## config.mk

```make
export PLATFORM = asap7
export DESIGN_NAME = pulse_train_generator
export DESIGN_NICKNAME = d
export VERILOG_FILES = /design/src/rtl/pulse_train_pkg.sv /design/src/rtl/pulse_train_generator_trigger_synchronizer.sv /design/src/rtl/pulse_train_generator.sv
export SDC_FILE = /design/constraint.sdc
export NUM_CORES = 1
export LEC_CHECK = 0
export ABC_AREA = 1
export BUFFER_PORTS_ARGS = -buffer_cell BUFx2_ASAP7_75t_R
export CAP_MARGIN = 15
export CORE_UTILIZATION = 24
export CORNER = TC
export DETAILED_ROUTE_END_ITERATION = 8
export PLACE_DENSITY = 0.49
export SLEW_MARGIN = 30
export SYNTH_ARGS = -nofsm -noshare
export SYNTH_HDL_FRONTEND = slang
export SYNTH_HIERARCHICAL = 1
export SYNTH_MINIMUM_KEEP_SIZE = 0
export SYNTH_SLANG_ARGS = --single-unit
```

## constraint.sdc

```tcl
# times in ps, capacitances in fF
create_clock -name i_clk -period 550 [get_ports i_clk]
set_input_delay 82.5 -clock i_clk [delete_from_list [all_inputs] [get_ports i_clk]]
set_output_delay 82.5 -clock i_clk [all_outputs]
set_load 10 [all_outputs]
```

## src/rtl/pulse_train_pkg.sv

```systemverilog
// Shared state type, default sizing and phase-length helper for the pulse train generator.
package pulse_train_pkg;

    typedef enum logic [1:0] {
        IDLE,
        DELAY,
        ACTIVE,
        GAP
    } statetype;

    localparam int DEF_MAX_DELAY   = 10000000;
    localparam int DEF_MAX_PULSE   = 1024;
    localparam int DEF_MAX_WIDTH   = 65536;
    localparam int DEF_DELAY_WIDTH = $clog2(DEF_MAX_DELAY);
    localparam int DEF_PULSE_WIDTH = $clog2(DEF_MAX_PULSE + 1);
    localparam int DEF_WIDTH_WIDTH = $clog2(DEF_MAX_WIDTH);

    localparam int SYNC_STAGES = 2;

    // A programmed width of 0 behaves as 1, so a W-cycle phase ends when its down-counter reaches max(W,1)-1 steps.
    function automatic int unsigned phase_last_count(input int unsigned width);
        return (width == 0) ? 0 : width - 1;
    endfunction

endpackage

```

## src/rtl/pulse_train_generator_trigger_synchronizer.sv

```systemverilog
// Trigger synchronizer (SYNC_STAGES flops) with registered rising-edge detect.
// Only compiled when TRIGGER_SYNC_EN is defined.
`ifdef TRIGGER_SYNC_EN
module trigger_synchronizer
    import pulse_train_pkg::*;
(
    input  logic i_clk,
    input  logic i_rst_n,
    input  logic i_async,
    output logic o_pulse
);

    logic [SYNC_STAGES-1:0] r_sync;
    logic                   r_last;

    always_ff @(posedge i_clk or negedge i_rst_n) begin
        if (!i_rst_n) begin
            r_sync  <= '0;
            r_last  <= 1'b0;
            o_pulse <= 1'b0;
        end else begin
            r_sync  <= {r_sync[SYNC_STAGES-2:0], i_async};
            r_last  <= r_sync[SYNC_STAGES-1];
            o_pulse <= r_sync[SYNC_STAGES-1] & ~r_last;
        end
    end

endmodule
`endif

```

## src/rtl/pulse_train_generator.sv

```systemverilog
// Pulse train transmitter: after a programmable delay emits N pulses of width H separated by gaps of width L.
// Build option TRIGGER_SYNC_EN: trigger is synchronized and edge-detected instead of sampled as a level.
module pulse_train_generator
    import pulse_train_pkg::*;
#(
    parameter int MAX_DELAY   = DEF_MAX_DELAY,
    parameter int MAX_PULSE   = DEF_MAX_PULSE,
    parameter int MAX_WIDTH   = DEF_MAX_WIDTH,
    parameter int DELAY_WIDTH = $clog2(MAX_DELAY),
    parameter int PULSE_WIDTH = $clog2(MAX_PULSE + 1),
    parameter int WIDTH_WIDTH = $clog2(MAX_WIDTH)
) (
    input  logic                   i_clk,
    input  logic                   i_rst_n,
    input  logic                   i_auto_start,
    input  logic                   i_trigger,
    input  logic                   i_abort,
    input  logic [DELAY_WIDTH-1:0] i_delay_value,
    input  logic                   i_delay_set,
    input  logic [PULSE_WIDTH-1:0] i_count_value,
    input  logic                   i_count_set,
    input  logic [WIDTH_WIDTH-1:0] i_high_value,
    input  logic [WIDTH_WIDTH-1:0] i_low_value,
    input  logic                   i_width_set,
    input  logic                   i_polarity_value,
    input  logic                   i_polarity_set,
    output logic                   o_output_signal,
    output logic                   o_busy,
    output logic                   o_done,
    output logic [PULSE_WIDTH-1:0] o_pulses_sent
);

    localparam int CNT_WIDTH = (DELAY_WIDTH > WIDTH_WIDTH) ? DELAY_WIDTH : WIDTH_WIDTH;

    logic [DELAY_WIDTH-1:0] r_cfg_delay;
    logic [PULSE_WIDTH-1:0] r_cfg_count;
    logic [WIDTH_WIDTH-1:0] r_cfg_high;
    logic [WIDTH_WIDTH-1:0] r_cfg_low;
    logic                   r_cfg_pol;

    logic [PULSE_WIDTH-1:0] r_n;
    logic [WIDTH_WIDTH-1:0] r_high;
    logic [WIDTH_WIDTH-1:0] r_low;
    logic                   r_pol;

    statetype               r_state;
    logic [CNT_WIDTH-1:0]   r_count;
    logic [PULSE_WIDTH-1:0] r_sent;
    logic                   r_out;
    logic                   r_busy;
    logic                   r_done;

    logic                   w_trigger;
    logic [PULSE_WIDTH-1:0] w_sent_next;
    logic [CNT_WIDTH-1:0]   w_high_load;
    logic [CNT_WIDTH-1:0]   w_low_load;

`ifdef TRIGGER_SYNC_EN
    trigger_synchronizer u_trigger_sync (
        .i_clk   (i_clk),
        .i_rst_n (i_rst_n),
        .i_async (i_trigger),
        .o_pulse (w_trigger)
    );
`else
    assign w_trigger = i_trigger;
`endif

    assign w_sent_next = r_sent + PULSE_WIDTH'(1);
    assign w_high_load = CNT_WIDTH'(phase_last_count(32'(r_high)));
    assign w_low_load  = CNT_WIDTH'(phase_last_count(32'(r_low)));

    // The acceptance edge always spends one cycle before ACTIVE so the first pulse lands D+1 edges after the trigger.
    always_ff @(posedge i_clk or negedge i_rst_n) begin
        if (!i_rst_n) begin
            r_cfg_delay <= '0;
            r_cfg_count <= '0;
            r_cfg_high  <= '0;
            r_cfg_low   <= '0;
            r_cfg_pol   <= 1'b0;
            r_n         <= '0;
            r_high      <= '0;
            r_low       <= '0;
            r_pol       <= 1'b0;
            r_state     <= IDLE;
            r_count     <= '0;
            r_sent      <= '0;
            r_out       <= 1'b0;
            r_busy      <= 1'b0;
            r_done      <= 1'b0;
        end else begin
            if (i_delay_set) begin
                r_cfg_delay <= i_delay_value;
            end
            if (i_count_set) begin
                r_cfg_count <= i_count_value;
            end
            if (i_width_set) begin
                r_cfg_high <= i_high_value;
                r_cfg_low  <= i_low_value;
            end
            if (i_polarity_set) begin
                r_cfg_pol <= i_polarity_value;
            end

            r_done <= 1'b0;

            if (i_abort) begin
                r_state <= IDLE;
                r_out   <= r_pol;
                r_busy  <= 1'b0;
            end else if (i_auto_start) begin
                unique case (r_state)
                    IDLE: begin
                        if (w_trigger) begin
                            r_n     <= r_cfg_count;
                            r_high  <= r_cfg_high;
                            r_low   <= r_cfg_low;
                            r_pol   <= r_cfg_pol;
                            r_count <= CNT_WIDTH'(r_cfg_delay);
                            r_sent  <= '0;
                            r_busy  <= 1'b1;
                            r_out   <= r_cfg_pol;
                            r_state <= DELAY;
                        end else begin
                            r_out <= i_polarity_set ? i_polarity_value : r_cfg_pol;
                        end
                    end
                    DELAY: begin
                        if (r_count != '0) begin
                            r_count <= r_count - CNT_WIDTH'(1);
                        end else if (r_n == '0) begin
                            r_busy  <= 1'b0;
                            r_done  <= 1'b1;
                            r_state <= IDLE;
                        end else begin
                            r_out   <= ~r_pol;
                            r_count <= w_high_load;
                            r_state <= ACTIVE;
                        end
                    end
                    ACTIVE: begin
                        if (r_count != '0) begin
                            r_count <= r_count - CNT_WIDTH'(1);
                        end else begin
                            r_sent <= w_sent_next;
                            r_out  <= r_pol;
                            if (w_sent_next == r_n) begin
                                r_busy  <= 1'b0;
                                r_done  <= 1'b1;
                                r_state <= IDLE;
                            end else begin
                                r_count <= w_low_load;
                                r_state <= GAP;
                            end
                        end
                    end
                    GAP: begin
                        if (r_count != '0) begin
                            r_count <= r_count - CNT_WIDTH'(1);
                        end else begin
                            r_out   <= ~r_pol;
                            r_count <= w_high_load;
                            r_state <= ACTIVE;
                        end
                    end
                    default: begin
                        r_state <= IDLE;
                    end
                endcase
            end
        end
    end

    assign o_output_signal = r_out;
    assign o_busy          = r_busy;
    assign o_done          = r_done;
    assign o_pulses_sent   = r_sent;

endmodule

```

---- Yosys cells after proc, flatten, opt, wreduce, memory -nomap -nowiden ----
Cells that the tools add are included.
word-level totals
  flip-flop bits (word level) ............. 152
  memory bits (writable) .................. 0
  latch bits .............................. 0
  memories kept ........................... 0
  bits in read-only memories .............. 0
  logic and storage cells ................. 95
  input bits .............................. 77
  output and inout port bits .............. 14
cells by class
  reduce and logical (&&, ||, !) cells .... 14
  mux-type cells .......................... 45
  div/mod/pow operators ................... 0
  bitwise logic cells ..................... 2
  eq/ne operators ......................... 15
  order comparisons ....................... 0
  multiply operators ...................... 0
  shifts and indexed selects .............. 0
  add/subtract/negate cells ............... 4
operators by type and width
  kind                   number
  $mux 24                8
  $pmux 24 s4            1
  $sub 16x1->17 const B  2
  $logic_not 16->1       2
  $ne 3x3->1 const B     9
  $reduce_bool 24->1     1
  $sub 24x1->24 const B  1
  $mux 11                2
  $pmux 11 s2            1
  $mux 1                 21
  $reduce_and 5->1       4
  $mux 2                 8
  $add 11x1->11 const B  1
  $eq 11x11->1           1
  $logic_not 11->1       1
  $pmux 2 s4             1
  $reduce_and 7->1       1
  $eq 2x2->1 const B     2
  $ne 2x2->1 const B     2
  $pmux 1 s4             1
  $reduce_and 4->1       1
  $reduce_bool 2->1      2
  $reduce_bool 4->1      1
  $pmux 1 s3             1
  4 further kinds        5

---- Logic depth before layout (Yosys ltp) ----
  word-level depth ........................ 7
  gate-level depth with buffers ........... 15
  depth with buffers taken out ............ 13

---- Worst setup path before layout ----
No wires, ideal clock.
  path type ............................... reg-to-reg
  from .................................... register r_sent[8] (netlist: o_pulses_sent[8])
  to ...................................... register r_count[16]
  arrival time ............................ 416.0 ps
  path slack .............................. 113.9 ps
  cell stages (with the launch flop) ...... 14
  library setup time ...................... 20.2 ps
  data required time ...................... 529.8 ps
  buffers on the path ..................... 1
  cells stage by stage .................... DFFASRHQNx1 INVx1 NAND3x1 INVx2 AOI21x1 OAI21x1 NAND2x1 NOR2x1 NAND3x1 OAI21x1 AOI21x1 BUFx12f NAND2x2 NAND2x2
between the ends
  word-level cells in the longest chain between the ends .. 4
ends and longest elaborated chain
  item                               RTL line                      RTL
  from (decl)                        pulse_train_generator.sv:48   logic [PULSE_WIDTH-1:0] r_sent;
  from (signal assigned)             pulse_train_generator.sv:146  r_sent <= w_sent_next;
  $add 11x1->11                      pulse_train_generator.sv:69   assign w_sent_next = r_sent + PULSE_WIDTH'(1);
  $eq 11x11->1                       pulse_train_generator.sv:148  if (w_sent_next == r_n) begin
  $ne 3x3->1 (no source line)        n/a
  $reduce_and 5->1 (no source line)  n/a
  to (signal assigned)               pulse_train_generator.sv:144  r_count <= r_count - CNT_WIDTH'(1);
  to (signal assigned)               pulse_train_generator.sv:153  r_count <= w_low_load;
  to (signal assigned)               pulse_train_generator.sv:160  r_count <= r_count - CNT_WIDTH'(1);
  to (decl)                          pulse_train_generator.sv:47   logic [CNT_WIDTH-1:0] r_count;
No other way between the ends.
A chain may end at the register's enable or synchronous reset.

---- Final worst setup path ----
  from .................................... register r_sent[0] (netlist: o_pulses_sent[0])
  to ...................................... register r_count[8]
Same word-level chain as after synthesis.

==> run metrics <==
maximum capacitance violations 0; Area Overhead vs Synth 16.4%; Tmin final about 480 ps; Final ANT Viol Nets 0; post-synthesis cell type count 36; CP endpoint kind flop; Post-Route WL ~3000 um; detailed-route via count ~9100; max-slew violation count 0; worst skew pair latency 80 ps; total chip power 1.46 mW; RSZ-0062 raised after global routing no; Post CTS Setup Buffer Count 0; run status finished clean; register area share after synthesis 0.404; Die W between 20 and 30 um; first-pass GRT wire length approximately 4800 um; #FFs+latches synth 152; Syn Inst Count 1012; chip height between 20 and 30 um; worst vdd ir 2.91 mV; Crit Path Max Fanout 24; I/O Buffers 90; Leak Pwr around 110 nW; Initial Util 0.244; CTS tree built; largest net degree at the start of global routing 49; Worst Hold Class primary input to async pin; maximum buffer depth of the clock tree 2; post-cts resize count 0; hpwl dp ~2400 um; fin nets between 1000 and 1500; CTS Sinks 152; # rows 89; Clock Tree Root BUFx8; # hold bufs at CTS 0; required time of the critical path between 600 and 700 ps; WS Path Type flop to flop; GP Congestion approximately 0.55; Wirelength per Cell about 2.1 um; I/O Pins 91; vias in the first global route roughly 8400; worst slew pin tran 204 ps; Worst R2R Setup Slack approximately 66 ps; Num CTS Buffers 17; grt total ovfl 0; f_max 2070 MHz; drc violations 0; H-tree depth 4; Pwr per Cell Area 8800 mW/mm2; Yosys Warn Count 32; skew final between 6 and 7 ps; Final period util 0.880; share of cells above drive strength 1 0.212; worst reg2reg path endpoint r_count[8]; Total GRT Usage 0.0547; Mapped Avg Cell Area ~0.14 um2; Antenna Cells 0; Max-slew headroom 0.361; reg2reg start o_pulses_sent[0]; router iterations before antenna repair 4; Critical Path Source Type flop; crit path DAT 541 ps; die area around 700 um2; R2R depth 12; vias per inst between 6 and 7; Reg clk slew, reported paths 14 ps; Final Hold Violating Endpoints 0; core area approximately 580 um2; Mapped Area 142 um2; TNS Setup 0 ps; final setup violating endpoints 0; Starting DRT DRC Count 170
==> worst max-delay path by stage <==
stage,startpoint,to,slack (ps),cells after the start
finish,o_pulses_sent[0],r_count[8],66,12
global route,o_pulses_sent[0],r_count[8],51,12
CTS,o_pulses_sent[0],r_count[8],73,12
detailed placement,o_pulses_sent[0],r_count[8],77,12
global placement,o_pulses_sent[0],r_count[8],84,12
floorplan,o_pulses_sent[8],r_count[16],114,13
==> metrics by stage <==
stage               std cells  setup slack (ps)  instance area, um2  hold slack [ps]   util
global placement         1392              83.7                 158             58.0  0.270
CTS                      1426              73.4                 165             11.4  0.283
detailed placement       1394              76.9                 158             58.1  0.271
floorplan                1163               114                 149             56.7      -
finish                   1428              65.9                 166             12.7  0.284
global route             1428              51.1                 166             10.2  0.284
==> final cells by class <==
cell class	instances	area (um2)
Tie cell	152	6.65
Clock inverter	12	1.33
Clock buffer	20	5.86
Inverter	101	4.52
Multi-Input combinational cell	708	75.9
Sequential cell	152	57.6
Fill cell	2664	418
Timing Repair Buffer	105	8.84
Tap cell	178	5.19
==> routing by layer <==
layer / global-route usage / vias up / wire [um]
M7: 0 / - / 0
M6: 0 / 0 / 0
M5: 0.0186 / 0 / 103
M4: 0.0143 / 76 / 155
M3: 0.107 / 250 / 1480
M2: 0.128 / 5170 / 1290
M1: - / 3567 / -
==> cells in the mapped netlist, drive strengths merged <==
cell       count  area [um2]
TIEHI          1      0.0437
OA22           1       0.146
DFFASRHQN    152        57.6
OAI21         90        10.5
AO21         131        11.5
XOR2          44        7.07
AO32           1       0.117
AOI21         33        3.85
NOR2         161        14.5
OAI22          7        1.02
NOR3           9        1.57
BUF           50        4.42
OR4            1       0.102
OA21           8       0.816
INV          101        4.51
AND5           2       0.233
OR5            5       0.583
OR3           16        1.40
AO22           1       0.131
AOI22          2       0.292
NAND2        140        14.8
AND4           3       0.306
AND3          11       0.962
AND2          13        1.14
XNOR2          2       0.321
NAND3         27        4.59
==> sequential cells by signal (all words and copies together), names as in the netlist <==
| register | flops |
|---|---|
| o_busy | 1 |
| o_done | 1 |
| o_output_signal | 1 |
| o_pulses_sent | 11 |
| r_cfg_count | 11 |
| r_cfg_delay | 24 |
| r_cfg_high | 16 |
| r_cfg_low | 16 |
| r_cfg_pol | 1 |
| r_count | 24 |
| r_high | 16 |
| r_low | 16 |
| r_n | 11 |
| r_pol | 1 |
| r_state | 2 |
==> cells by family (layout without fill, tap and decap cells) <==
| group | after synthesis | after routing | share of synthesized area |
|---|---|---|---|
| other cells | 1 | 152 | 0.000307 |
| buf+inv | 151 | 238 | 0.0626 |
| compound gates | 274 | 274 | 0.199 |
| xor+xnor | 46 | 46 | 0.0519 |
| flops | 152 | 152 | 0.404 |
| simple gates | 388 | 388 | 0.282 |
==> power breakdown <==
part | total [mW] | internal [mW] | switching [mW] | leakage (nW)
sequential | 0.447 | 0.365 | 0.0824 | 25.4
clock | 0.392 | 0.236 | 0.156 | 10.5
combinational | 0.620 | 0.257 | 0.363 | 72.0
==> worst max-delay path: stages, from the launching register on <==
cell         delay [ps]
DFFASRHQNx1          92
NOR2x2               50
NAND3x2              56
OAI21x1              30
NAND2x2              23
XOR2x1               25
NOR2x1               15
NAND3x1              26
OAI21x1              18
AOI21x1              17
BUFx6f               45
NAND2x1              20
NAND2x1              17
==> layout by cell type (no fill, tap or decap), types with 13 or more instances in the layout <==
cell type / instances
NOR2x1: 154
DFFASRHQNx1: 152
TIEHIx1: 152
AO21x1: 130
NAND2x1: 97
INVx1: 94
OAI21x1: 90
BUFx2: 89
NAND2x2: 43
XOR2x2: 43
AOI21x1: 33
NAND3x1: 25
BUFx16f: 18
OR3x1: 16
AND2x2: 13
(Power assumes the default switching activity.)
